$ cat src/rtl/reg_pipe_pkg.sv
// reg_pipe_pkg: shared defaults and helpers for the reg_pipe register pipeline.
// Optional feature macro: REG_PIPE_PARITY_EN (per-byte even parity carried per stage).
package reg_pipe_pkg;

    localparam int DEFAULT_WIDTH = 72;
    localparam int DEFAULT_DEPTH = 3;

    // Width needed to hold a stage count from 0 to depth inclusive.
    function automatic int cntWidth(input int depth);
        return $clog2(depth + 1);
    endfunction

    // Even parity of one byte: the bit that makes the total number of ones even.
    function automatic logic evenParity(input logic [7:0] dataByte);
        return ^dataByte;
    endfunction

endpackage

$ cat src/rtl/reg_pipe_stage.sv
// reg_pipe_stage: one pipeline slot holding a data word, a valid bit and,
// when REG_PIPE_PARITY_EN is defined, one even-parity bit per data byte.
// A load copies the source valid bit; the data (and parity) are only
// overwritten when the source actually carries a beat.
module reg_pipe_stage
    import reg_pipe_pkg::*;
#(
    parameter int WIDTH = DEFAULT_WIDTH
) (
    input  logic             clk,
    input  logic             clr,
    input  logic             load_i,
    input  logic             srcValid_i,
    input  logic [WIDTH-1:0] srcData_i,
`ifdef REG_PIPE_PARITY_EN
    input  logic [WIDTH/8-1:0] srcPar_i,
    output logic [WIDTH/8-1:0] par_o,
`endif
    output logic             valid_o,
    output logic [WIDTH-1:0] data_o
);

    logic             valid_q, valid_d;
    logic [WIDTH-1:0] data_q, data_d;

    // Next-state: take the source valid on a load, keep old data when the source is a bubble.
    always_comb begin
        valid_d = valid_q;
        data_d  = data_q;
        if (load_i) begin
            valid_d = srcValid_i;
            if (srcValid_i) begin
                data_d = srcData_i;
            end
        end
    end

    // Slot registers with synchronous clear.
    always_ff @(posedge clk) begin
        if (clr) begin
            valid_q <= 1'b0;
            data_q  <= '0;
        end else begin
            valid_q <= valid_d;
            data_q  <= data_d;
        end
    end

    assign valid_o = valid_q;
    assign data_o  = data_q;

`ifdef REG_PIPE_PARITY_EN
    logic [WIDTH/8-1:0] par_q, par_d;

    // Parity follows the data word it was generated for.
    always_comb begin
        par_d = par_q;
        if (load_i && srcValid_i) begin
            par_d = srcPar_i;
        end
    end

    // Parity registers with synchronous clear.
    always_ff @(posedge clk) begin
        if (clr) begin
            par_q <= '0;
        end else begin
            par_q <= par_d;
        end
    end

    assign par_o = par_q;
`endif

endmodule

$ cat src/rtl/reg_pipe.sv
// reg_pipe: DEPTH-stage valid/ready register pipeline with bubble collapse,
// global clock enable, synchronous clear and a registered occupancy count.
// Optional feature macro: REG_PIPE_PARITY_EN adds per-byte even parity that is
// generated at the input and checked on every output transfer (sticky par_err).
module reg_pipe
    import reg_pipe_pkg::*;
#(
    parameter int WIDTH = DEFAULT_WIDTH,
    parameter int DEPTH = DEFAULT_DEPTH
) (
    input  logic                       clk,
    input  logic                       clr,
    input  logic                       ce,
    input  logic                       in_valid,
    output logic                       in_ready,
    input  logic [WIDTH-1:0]           d,
    output logic                       out_valid,
    input  logic                       out_ready,
    output logic [WIDTH-1:0]           q,
    output logic [cntWidth(DEPTH)-1:0] count,
    output logic                       par_err
);

    localparam int CW = cntWidth(DEPTH);

    logic [DEPTH-1:0] stValid;
    logic [DEPTH-1:0] srcValid;
    logic [DEPTH-1:0] loadEn;
    logic [WIDTH-1:0] stData  [DEPTH];
    logic [WIDTH-1:0] srcData [DEPTH];

    logic          inFire;
    logic          outFire;
    logic [CW-1:0] count_q, count_d;

    // A stage loads when any stage at or beyond it has a hole, or the output drains;
    // scanning from the output end avoids a combinational loop through loadEn.
    always_comb begin : loadScan
        logic hole;
        hole   = out_ready;
        loadEn = '0;
        for (int i = DEPTH - 1; i >= 0; i--) begin
            hole      = hole | ~stValid[i];
            loadEn[i] = ce & ~clr & hole;
        end
    end

    assign in_ready  = loadEn[0];
    assign out_valid = stValid[DEPTH-1];
    assign q         = stData[DEPTH-1];
    assign inFire    = in_valid & in_ready;
    assign outFire   = out_valid & out_ready & ce & ~clr;

`ifdef REG_PIPE_PARITY_EN
    logic [WIDTH/8-1:0] stPar  [DEPTH];
    logic [WIDTH/8-1:0] srcPar [DEPTH];
    logic [WIDTH/8-1:0] dPar;
    logic [WIDTH/8-1:0] qPar;

    for (genvar b = 0; b < WIDTH / 8; b++) begin : gPar
        assign dPar[b] = evenParity(d[8*b +: 8]);
        assign qPar[b] = evenParity(q[8*b +: 8]);
    end
`endif

    for (genvar i = 0; i < DEPTH; i++) begin : gStage
        if (i == 0) begin : gSrcIn
            assign srcValid[i] = in_valid;
            assign srcData[i]  = d;
`ifdef REG_PIPE_PARITY_EN
            assign srcPar[i]   = dPar;
`endif
        end else begin : gSrcPrev
            assign srcValid[i] = stValid[i-1];
            assign srcData[i]  = stData[i-1];
`ifdef REG_PIPE_PARITY_EN
            assign srcPar[i]   = stPar[i-1];
`endif
        end

        reg_pipe_stage #(
            .WIDTH (WIDTH)
        ) uStage (
            .clk        (clk),
            .clr        (clr),
            .load_i     (loadEn[i]),
            .srcValid_i (srcValid[i]),
            .srcData_i  (srcData[i]),
`ifdef REG_PIPE_PARITY_EN
            .srcPar_i   (srcPar[i]),
            .par_o      (stPar[i]),
`endif
            .valid_o    (stValid[i]),
            .data_o     (stData[i])
        );
    end

    // Occupancy moves by one only when exactly one side of the pipe transfers.
    always_comb begin
        count_d = count_q;
        if (inFire && !outFire) begin
            count_d = count_q + 1'b1;
        end else if (outFire && !inFire) begin
            count_d = count_q - 1'b1;
        end
    end

    // Occupancy register with synchronous clear.
    always_ff @(posedge clk) begin
        if (clr) begin
            count_q <= '0;
        end else begin
            count_q <= count_d;
        end
    end

    assign count = count_q;

`ifdef REG_PIPE_PARITY_EN
    logic parErr_q, parErr_d;

    // Latch any parity mismatch seen on a beat leaving the pipe.
    always_comb begin
        parErr_d = parErr_q;
        if (outFire && (qPar != stPar[DEPTH-1])) begin
            parErr_d = 1'b1;
        end
    end

    // Sticky error flag, cleared only by clr.
    always_ff @(posedge clk) begin
        if (clr) begin
            parErr_q <= 1'b0;
        end else begin
            parErr_q <= parErr_d;
        end
    end

    assign par_err = parErr_q;
`else
    assign par_err = 1'b0;
`endif

endmodule

$ cat config.mk
export PLATFORM = asap7
export DESIGN_NAME = reg_pipe
export DESIGN_NICKNAME = d
export VERILOG_FILES = /design/src/rtl/reg_pipe_pkg.sv /design/src/rtl/reg_pipe_stage.sv /design/src/rtl/reg_pipe.sv
export SDC_FILE = /design/constraint.sdc
export NUM_CORES = 1
export LEC_CHECK = 0
export BUFFER_PORTS_ARGS = -buffer_cell BUFx4_ASAP7_75t_R
export CAP_MARGIN = 20
export CORE_MARGIN = 1.2
export CORE_UTILIZATION = 58
export CORNER = WC
export CTS_CLUSTER_SIZE = 28
export DETAILED_ROUTE_END_ITERATION = 8
export PLACE_DENSITY = 0.81
export SETUP_SLACK_MARGIN = 2.0
export SLEW_MARGIN = 25
export SYNTH_ARGS = -nofsm -noshare
export SYNTH_HDL_FRONTEND = slang
export SYNTH_HIERARCHICAL = 1
export SYNTH_MINIMUM_KEEP_SIZE = 0
export SYNTH_SLANG_ARGS = --single-unit
$ cat constraint.sdc
# times in ps, capacitances in fF
create_clock -name clk -period 1180 [get_ports clk]
set_clock_uncertainty 15 [all_clocks]
set_input_delay 118 -clock clk [delete_from_list [all_inputs] [get_ports clk]]
set_output_delay 118 -clock clk [all_outputs]
set_load 2 [all_outputs]
**After elaboration in Yosys (flattened, before gate mapping)**

Index checks and enable logic that the tools add are counted.

- Register bits: 221
- Bits of input ports: 77
- Logic and storage cells: 34

- Add/subtract/negate cells: 2
- Mux-type cells: 2
- Bitwise logic cells: 15
- Reductions and logical operators: 8

Operators by type and width:

| cell | count |
|---|---|
| 1-bit AND | 8 |
| 2-bit AND reduction | 3 |
| 2-bit 2-to-1 mux | 2 |
| 1-bit NOT | 4 |
| 1-bit bitwise OR | 3 |
| 2-bit by 1-bit adder with 2-bit output, second input constant | 1 |
| 1-bit logical AND | 2 |
| 1-bit logical NOT | 2 |
| 2-bit nonzero test | 1 |
| 2-bit by 1-bit subtractor with 2-bit output, second input constant | 1 |

**Longest topological paths before layout**

Gate-level depths: netlist of run 1.

- Depth in word-level cells: 10
- Mapped depth: 8
- Gate-level depth less buffers: 5

**Hierarchy**

Netlist of run 1, hierarchy kept.

By module, submodules not included:

| module | instances | cells an instance | area each (µm²) |
|---|---|---|---|
| reg_pipe_stage | 3 | 405 | 51.307 |
| reg_pipe | 1 | 27 | 2.814 |

**Least setup slack after synthesis of run 1**

No wires, ideal clock.

- Path kind: flip-flop to flip-flop
- Start point: register gStage[2].uStage.valid_q
- End point: register gStage[0].uStage.data_q[19]
- Library setup time: 28.3 ps
- Data arrival time: 374.4 ps
- Required time: 1,136.7 ps
- Setup slack: 762.3 ps
- Stages on the path, launching flop included: 8
- Buffers on the path: 2
- Period minus slack after synthesis: 417.7 ps
- Path through: DFFHQNx1 > INVx1 > AND4x2 > NOR2x1 > BUFx6f > BUFx2 > AOI21x1 > OA21x2

- Cells in the longest elaborated chain, start to end: 6

RTL lines:

| what | RTL line | RTL |
|---|---|---|
| from (decl) | reg_pipe_stage.sv:23 | `logic valid_q, valid_d;` |
| from (signal assigned) | reg_pipe_stage.sv:44 | `valid_q <= valid_d;` |
| 1-bit NOT | reg_pipe.sv:43 | `hole = hole \| ~stValid[i];` |
| 1-bit bitwise OR (3 in series) | reg_pipe.sv:43 |  |
| 1-bit AND | reg_pipe.sv:44 | `loadEn[i] = ce & ~clr & hole;` |
| via in_ready | reg_pipe.sv:15 | `output logic in_ready,` |
| 2-bit AND reduction (no line) | - |  |
| to (signal assigned) | reg_pipe_stage.sv:45 | `data_q <= data_d;` |
| to (decl) | reg_pipe_stage.sv:24 | `logic [WIDTH-1:0] data_q, data_d;` |

The timed path passes the listed nets, and every way through them passes these cells.
A chain may end at the register's enable or synchronous reset.

**Worst setup path in the final report of run 1**

- Start point: register gStage[0].uStage.valid_q
- End point: output port in_ready

- Cells in the longest elaborated chain, start to end: 3

RTL lines:

| what | RTL line |
|---|---|
| from (decl) | reg_pipe_stage.sv:23 |
| from (signal assigned) | reg_pipe_stage.sv:44 |
| 1-bit NOT | reg_pipe.sv:43 |
| 1-bit bitwise OR | reg_pipe.sv:43 |
| 1-bit AND | reg_pipe.sv:44 |
| to (decl) | reg_pipe.sv:15 |

Every way passes these cells.

==> results of run 1 <==
==> synthesized netlist by cell type <==
cell,n
AND2x2,4
AND3x1,217
AND4x1,1
AND4x2,2
AO21x2,1
AOI21x1,216
BUFx12f,18
BUFx2,26
BUFx3,69
BUFx6f,6
DFFHQNx1,221
INVx1,225
INVx2,2
INVx3,1
NAND2x1,2
NOR2x1,5
OA211x2,1
OA21x2,219
OR3x1,1
OR5x1,2
TIELOx1,1
XNOR2x2,2
==> logic make-up (layout without fill, tap and decap cells) <==
kind of cell | count (synthesis) | in the layout | synth area share [%]
AOI/OAI and AO/OA | 437 | 437 | 30.5
xor gates and xnor gates | 2 | 2 | 0.205
buffers and inverters | 347 | 454 | 15.0
DFF | 221 | 221 | 41.1
other | 1 | 1 | 0.0279
and+or+nand+nor | 234 | 234 | 13.1
==> final cells by class <==
class                      count  area [sq um]  share of cell area, %
multi-input combinational    673          68.7                   39.5
sequential                   221          64.4                   37.0
timing repair buffer         177          20.1                   11.6
inverter                     228          10.2                   5.87
clock buffer                  48          6.95                   4.00
tap                          120          3.50                   2.01
clock inverter                 1        0.0729                 0.0419
tie                            1        0.0437                 0.0251
==> through the flow <==
stage	power (mW)	instance area, sq um	hold slack, ps	std cells
floorplan	0.213	157	86.0	1242
global placement	0.215	164	89.4	1408
detailed placement	0.216	165	87.9	1414
CTS	0.356	172	23.5	1463
global route	0.365	174	20.9	1469
finish	0.356	174	29.6	1469
==> final timing paths <==
check | start | endpoint | slack, ps | depth (start not counted)
min | clr | count[0] | 30 | 3
max reg2reg | gStage[2].uStage/valid_o | gStage[2].uStage/data_o[25] | 588 | 8
min reg2reg | count[1] | count[1] | 90 | 1
max | gStage[0].uStage/valid_o | in_ready | 397 | 5
==> critical path, stage by stage (launching register included) <==
cell and delay [ps]:
DFFHQNx1 99, INVx4 111, AND4x2 84, NOR2x1 24
BUFx5 87, BUFx4 83
==> power breakdown <==
part / internal [mW] / switching (mW)
Combinational: 0.0118 / 0.0176
Clock: 0.0839 / 0.0604
Sequential: 0.178 / 0.00160
==> layer usage <==
metal / global-route usage [%] / share of wire [%]
M4: 2.23 / 7.2
M2: 20.2 / 42
M6: 0 / 0
M5: 3.39 / 5.8
M7: 0 / 0
M3: 15.2 / 45
==> registers in the layout, indices dropped and copies added, names as in the netlist <==
| name | cells |
|---|---|
| count | 2 |
| gStage.uStage/data_o | 216 |
| gStage.uStage/valid_o | 3 |
==> impl_metrics.yaml, run 1 <==
status:
  outcome: "complete, no violations"
flow_run:
  drv_cap: 0
floorplanning:
  io_pins: 154
  dieArea_sq_um: 355
  die_h_um: 18.8
  coreArea_sq_um: 265
  initial_core_util_pct: 59.1
  die_w_um: 18.8
  rows: 60
global_route:
  grt_pass1_vias: 8951
  grt_pass1_wl_um: 4180
  grt_max_degree: 85
  overflow: 0
  grt_use_total_pct: 8.32
power:
  powerDensity_nw_per_um2: 2040
  leakagePower_nw: 2690
  irDropWorstVdd_mv: 1.46
sta:
  min_period_over_period_pct: 66.3
  hold_violations: 0
  fin_ws_ps: 397
  layout_min_cycle_time_ps: 783
  drv_slew: 0
  tns_ps: 0
  worstMarginPinSlew_ps: 232
  rsz0062_at_grt: "no"
  fmax_ghz: 1.28
  relSlewSlack_pct: 27.4
  setup-violations-final: 0
setup_path:
  critPathCaptureType: "primary output"
  crit_type: "reg -> out"
  start_kind: "register"
  required_ps: 1047
  crit_arrival_ps: 650
  cp_max_fo: 71
finish:
  fin_nets: 1406
  final_cell_mix: "DFFHQNx1, INVx1, OA21x2, AND3x1, AOI21x1"
  layout-drive-gt1-share_pct: 34.3
  finish.utilization_pct: 65.7
  n_antenna_cell: 0
  final_common_cell: "DFFHQNx1"
  area_growth_pct: 11.0
  num-fill-cells: 1452
drt:
  post_drt_wl_per_cell_um: 1.71
  first_pass_iters: 4
  routed-wl-m4_um: 181
  m3RoutedLength_um: 1130
  drc: 0
  drt-initial-drc-count: 297
  wl_m2_um: 1050
  via_count: 9793
  final_antenna_net_count: 0
  viasPerCell: 6.67
  routed_wl_um: 2510
cts:
  postCtsHoldBufs: 0
  cts_setup_buffers: 0
  numCtsBuffers: 27
  cts.path.max_buffers: 3
  root_buffer: "BUFx4"
  cts_sinks: 221
  cts_resized: 0
  clk_pin_slew_ps: 22
  cts_tree: "built"
  htree_levels: 1
  clock_latency_ps: 140
synthesis:
  syn-cell-area_sq_um: 157
  synth_cell_type_count: 22
  ys_warn_count: 35
  syn_area_per_cell_sq_um: 0.126
  ys_seq_area_share_pct: 41.1
  synth-seq-cells: 221
  yosysTopAreaCellShare_pct: 41.1
  synth_area_leader_cell: "DFFHQNx1"
  synth_area_leaders: "DFFHQNx1, AOI21x1, OA21x2"
  syn-num-nets: 1319
  syn_inst: 1242
placement:
  place.port_buffers: 152
  place.gp.congestion: 0.526
  dp_hpwl_um: 1700
  dp_slack_ps: 550
min_path:
  hp-class: "in -> reg"
Power figures use the tool's default switching activity.
==> run 2: changes to the inputs <==
Clock period 1180 ps to 730 ps, I/O delays scaled along.
==> run 2 against run 1 <==
Against the previous run:
- critical path depth is the same
- critical path type unchanged
- first-iteration DRC count is 19% lower
- hold slack lost 15 ps
- core utilization rose by 0.86 points
- largest cell class unchanged
- sequential share of layout area decreased by 0.48 points
- cell count up 4.4%
- largest power group unchanged
- final area grew 1.3%
- routed wire length rose by 1.2%
- sequential power is 62% higher
- count of clock-buffer cells in the layout is 2 lower
- non-clock buffer count increased by 68
==> impl_metrics.yaml, run 2 (synthesized netlist as in run 1, its figures left out) <==
power:
  powerDensity_nw_per_um2: 3200
  irDropWorstVdd_mv: 2.32
  leakagePower_nw: 2650
finish:
  largest_reg_flops: 216
  n_antenna_cell: 0
  final_common_cell: "DFFHQNx1"
  layout-drive-gt1-share_pct: 37.3
  num-fill-cells: 1426
  final_cell_mix: "DFFHQNx1, INVx1, OA21x2, AND3x1, AOI21x1"
  fin_nets: 1474
  final_cell_area_sq_um: 176
  area_growth_pct: 12.5
cts:
  root_buffer: "BUFx4"
  cts_tree: "built"
  numCtsBuffers: 27
  htree_levels: 1
  clock_latency_ps: 140
  clk_pin_slew_ps: 24
  cts.path.max_buffers: 3
  cts_sinks: 221
global_route:
  overflow: 0
  grt_use_total_pct: 8.36
  grt_pass1_vias: 9153
  grt_pass1_wl_um: 4190
  grt_max_degree: 84
floorplanning:
  die_h_um: 18.8
  coreArea_sq_um: 265
  rows: 60
  initial_core_util_pct: 59.1
  dieArea_sq_um: 355
  io_pins: 154
  die_w_um: 18.8
sta:
  hold_violations: 0
  fin_ws_ps: 45.7
  fmax_ghz: 1.46
  min_period_over_period_pct: 93.7
  drv_slew: 0
  worstMarginPinSlew_ps: 236
  layout_min_cycle_time_ps: 684
  rsz0062_at_grt: "no"
  tns_ps: 0
  relSlewSlack_pct: 26.3
  setup-violations-final: 0
setup_path:
  crit_start: "gStage[1].uStage/valid_o"
  crit_arrival_ps: 596
  r2r_cells: 6
  required_ps: 642
  crit_family: "buffers and inverters"
  crit_type: "reg -> out"
  r2r_slack_ps: 165
  cp_max_fo: 47
  slowest_delay_ps: 103
  r2r_start: "gStage[1].uStage/valid_o"
  worstSetupEndpoint: "in_ready"
  cp_slowest_cell: "DFFHQNx1"
  crit_buf_inv: 3
  worstPathCellList: "INVx5 > AND4x2 > NOR2x1 > BUFx6f > BUFx4"
  start_kind: "register"
  critPathCaptureType: "primary output"
  r2r_end: "gStage[0].uStage/data_o[21]"
  critical_path_depth: 5
drt:
  via_count: 10039
  routed_wl_um: 2540
  first_pass_iters: 4
  drc: 0
  post_drt_wl_per_cell_um: 1.65
  final_antenna_net_count: 0
  viasPerCell: 6.54
  drt-initial-drc-count: 241
placement:
  placed_area_sq_um: 164
  dp_hpwl_um: 1690
  place.port_buffers: 152
  place.gp.congestion: 0.524
  dp_slack_ps: 163
flow_run:
  drv_cap: 0
min_path:
  hp-class: "in -> reg"
  holdCritStartpoint: "d[15]"
status:
  outcome: "complete, no violations"
==> run 2: worst reg2reg max path: stages (launching register included) <==
cell	delay [ps]
DFFHQNx1	103
INVx5	61
AND4x2	57
NOR2x1	66
BUFx6f	93
AND3x1	114
OA21x2	35
==> run 2: stage by stage <==
stage / instances / power [mW] / hold slack [ps] / util [%]
6_report: 1534 / 0.564 / 14.4 / 66.5
4_1_cts: 1534 / 0.567 / 8.57 / 66.5
3_3_place_gp: 1414 / 0.347 / 87.4 / 62.0
3_5_place_dp: 1414 / 0.347 / 89.6 / 62.0
2_1_floorplan: 1242 / 0.343 / 77.2 / -
5_1_grt: 1534 / 0.579 / 3.38 / 66.5
==> run 2: per-layer routing <==
metal / part of all wire (%) / wire (um) / GRT usage (%)
M2: 40 / 1030 / 19.7
M3: 47 / 1210 / 16.0
M4: 6.3 / 160 / 1.91
M5: 5.7 / 144 / 3.26
M6: 0 / 0 / 0
M7: 0 / 0 / 0
==> run 2: report_power, final <==
group | total, mW | internal, mW | switching (mW)
Clock | 0.221 | 0.126 | 0.0952
Combinational | 0.0520 | 0.0206 | 0.0294
Sequential | 0.291 | 0.288 | 0.00270
Total | 0.564 | 0.434 | 0.127
==> run 2: area by class of cell <==
class                      instances  area (sq um)  area share (%)
multi-input combinational        673          68.7            39.0
sequential                       221          64.4            36.5
timing repair buffer             245          22.9            13.0
inverter                         228          10.2            5.80
clock buffer                      46          6.50            3.69
tap                              120          3.50            1.98
tie                                1        0.0437          0.0248
==> run 2: repair_timing <==
action / CTS / global route
hold buffers: 74 / 0
endpoints found under the setup margin: 0 / 1
gates resized for setup: 0 / 2
setup buffers: 0 / 0
endpoints found under the hold margin: 73 / 0
==> run 2: worst min path at each step <==
stage                                  end  slack (ps)  depth (start not counted)
6_report       gStage[0].uStage/data_o[15]          14                          4
5_1_grt        gStage[0].uStage/data_o[15]           3                          4
4_1_cts        gStage[0].uStage/data_o[71]           9                          4
3_5_place_dp                      count[1]          90                          1
3_3_place_gp                      count[1]          87                          1
2_1_floorplan                     count[0]          77                          2
==> run 3: changes to the inputs <==
Settings changed: CTS_BUF_LIST set to BUFx4_ASAP7_75t_R BUFx8_ASAP7_75t_R, PLACE_DENSITY 0.81 to 0.82, SYNTH_HIERARCHICAL 1 to unset, SYNTH_MINIMUM_KEEP_SIZE 0 to unset.
==> run 3 against run 2 <==
Against the previous run:
- combinational power down 2%
- sequential share of layout area up 4.0 points
- synthesized cell count down 9.7%
- flip-flop and latch count unchanged
- total power up 4.6%
- hold slack better by 1.3 ps
- largest cell class is now flip-flops and latches
- first-iteration DRC count up 9.5%
- die area down 6.3%
- fmax up 34%
- global-route usage down 0.78 points
- non-clock buffer count up 90
==> impl_metrics.yaml, run 3 <==
min_path:
  hold_depth: 5
  hold_end: "gStage[1].uStage.valid_o"
  hp-class: "in -> reg"
  holdCritStartpoint: "ce"
placement:
  dp_cells: 1125
  dp_slack_ps: 172
  dp_hpwl_um: 1430
  place.gp.congestion: 0.542
  placed_area_sq_um: 139
  place.port_buffers: 152
finish:
  area_growth_pct: 9.18
  n_antenna_cell: 0
  regArea_sq_um: 64.4
  finish.utilization_pct: 64.3
  fin_nets: 1272
  final_cell_area_sq_um: 159
  final_cell_mix: "DFFHQNx1, OA211x2, NAND2x1, BUFx2, BUFx4"
  layout-drive-gt1-share_pct: 50.2
  instances_no_fill: 1331
  multi_input_area_sq_um: 46.6
  num-fill-cells: 1043
  final_common_cell: "DFFHQNx1"
  largest_reg_flops: 216
synthesis:
  synth_area_leader_cell: "DFFHQNx1"
  syn_inst: 1121
  syn-cell-area_sq_um: 145
  synth_ff_type: "DFFHQNx1"
  yosysTopAreaCellShare_pct: 44.3
  synth-seq-cells: 221
  ys_seq_area_share_pct: 44.3
  post-synth-top-count-cell: "DFFHQNx1"
  ys_warn_count: 1
  syn-num-nets: 1198
  synth_area_leaders: "DFFHQNx1, OA211x2, NAND2x1"
  synthArstFlopShare_pct: 0
  synthTopCellsByCount: "DFFHQNx1, NAND2x1, OA211x2, BUFx2, INVx1"
  synth_cell_type_count: 23
  syn_area_per_cell_sq_um: 0.130
status:
  outcome: "complete, no violations"
global_route:
  grt_pass1_wl_um: 3410
  grt_max_degree: 119
  grt_use_total_pct: 7.58
  overflow: 0
  grt_pass1_vias: 7446
sta:
  timing.hold.ws_ps: 15.8
  tns_ps: 0
  drv_slew: 0
  min_period_over_period_pct: 70.0
  layout_min_cycle_time_ps: 511
  rsz0062_at_grt: "no"
  worstMarginPinSlew_ps: 237
  fin_ws_ps: 219
  fmax_ghz: 1.96
  setup-violations-final: 0
  hold_violations: 0
  relSlewSlack_pct: 25.9
power:
  totalPowerFinal_mw: 0.590
  powerDensity_nw_per_um2: 3720
  leakagePower_nw: 2260
  irDropWorstVdd_mv: 1.86
cts:
  cts_tree: "built"
  numCtsBuffers: 27
  root_buffer: "BUFx4"
  cts_sinks: 221
  postCtsHoldBufs: 86
  cts_setup_buffers: 0
  cts_resized: 0
  htree_levels: 1
  clock_latency_ps: 140
  cts.path.max_buffers: 3
  clk_pin_slew_ps: 22
setup_path:
  cp_slowest_cell: "DFFHQNx1"
  cp_common_cell: "OA211x2"
  critPathCaptureType: "register"
  start_kind: "register"
  cp_max_fo: 63
  crit_family: "simple AND/OR/NAND/NOR gates"
  required_ps: 845
  crit_buf_inv: 1
  r2r_end: "gStage[0].uStage.data_o[56]"
  crit_type: "reg -> reg"
  r2r_start: "gStage[2].uStage.valid_o"
  crit_arrival_ps: 626
  r2r_slack_ps: 219
  worstPathCellList: "OR3x1 > OA211x2 > NAND2x2 > BUFx5 > NAND2x1 > OA211x2"
  r2r_cells: 6
  slowest_delay_ps: 97
drt:
  first_pass_iters: 4
  via_count: 8537
  post_drt_wl_per_cell_um: 1.71
  drt-initial-drc-count: 264
  drc: 0
  viasPerCell: 6.41
  final_antenna_net_count: 0
  routed_wl_um: 2270
floorplanning:
  io_pins: 154
  initial_core_util_pct: 58.9
  die_h_um: 18.2
  dieArea_sq_um: 333
  coreArea_sq_um: 247
  die_w_um: 18.2
  rows: 58
flow_run:
  drv_cap: 0
==> run 3: worst min-delay path: cells and delay by family <==
family,cells,cell delay [ps]
buf+inv,2,53
simple gates,1,12
compound gates,2,52
==> run 3: metal layers <==
metal  wire length (um)  track usage [%]  vias up
M7                    0                0        -
M6                    0                0        0
M1                    -                -     3537
M5                  119             2.79        2
M2                  867             17.3     4460
M3                 1110             14.9      406
M4                  178             2.17      132
==> run 3: power by group <==
part	switching (mW)	internal [mW]	leakage [nW]
Sequential	0.00575	0.294	568
Clock	0.0984	0.140	133
Combinational	0.0189	0.0305	1560
==> run 3: area by class of cell <==
cell class                      instances  share of cell area, %
Clock buffer                           41                   4.24
Clock inverter                          8                  0.349
Inverter                              153                   4.24
Multi-Input combinational cell        456                   29.3
Sequential cell                       221                   40.6
Tap cell                              116                   2.13
Tie cell                                1                 0.0275
Timing Repair Buffer                  335                   19.1
==> run 3: kinds of logic after synthesis <==
group,after synthesis,synth area share [%]
buffers and inverters,443,23.6
and+or+nand+nor,230,13.9
AOI/OAI and AO/OA,224,17.9
DFF,221,44.3
xor gates and xnor gates,2,0.221
other,1,0.0301
==> run 3: how the worst max path moves through the flow <==
stage                                   from                     endpoint  slack, ps  depth (start not counted)
floorplan           gStage[2].uStage.valid_o  gStage[0].uStage.data_o[22]        284                          8
CTS                 gStage[2].uStage.valid_o                     in_ready        225                          3
global route        gStage[2].uStage.valid_o  gStage[0].uStage.data_o[59]        207                          6
detailed placement                       clr  gStage[2].uStage.data_o[19]        172                          7
finish              gStage[2].uStage.valid_o  gStage[0].uStage.data_o[56]        219                          6
global placement                         clr  gStage[2].uStage.data_o[15]        178                          7
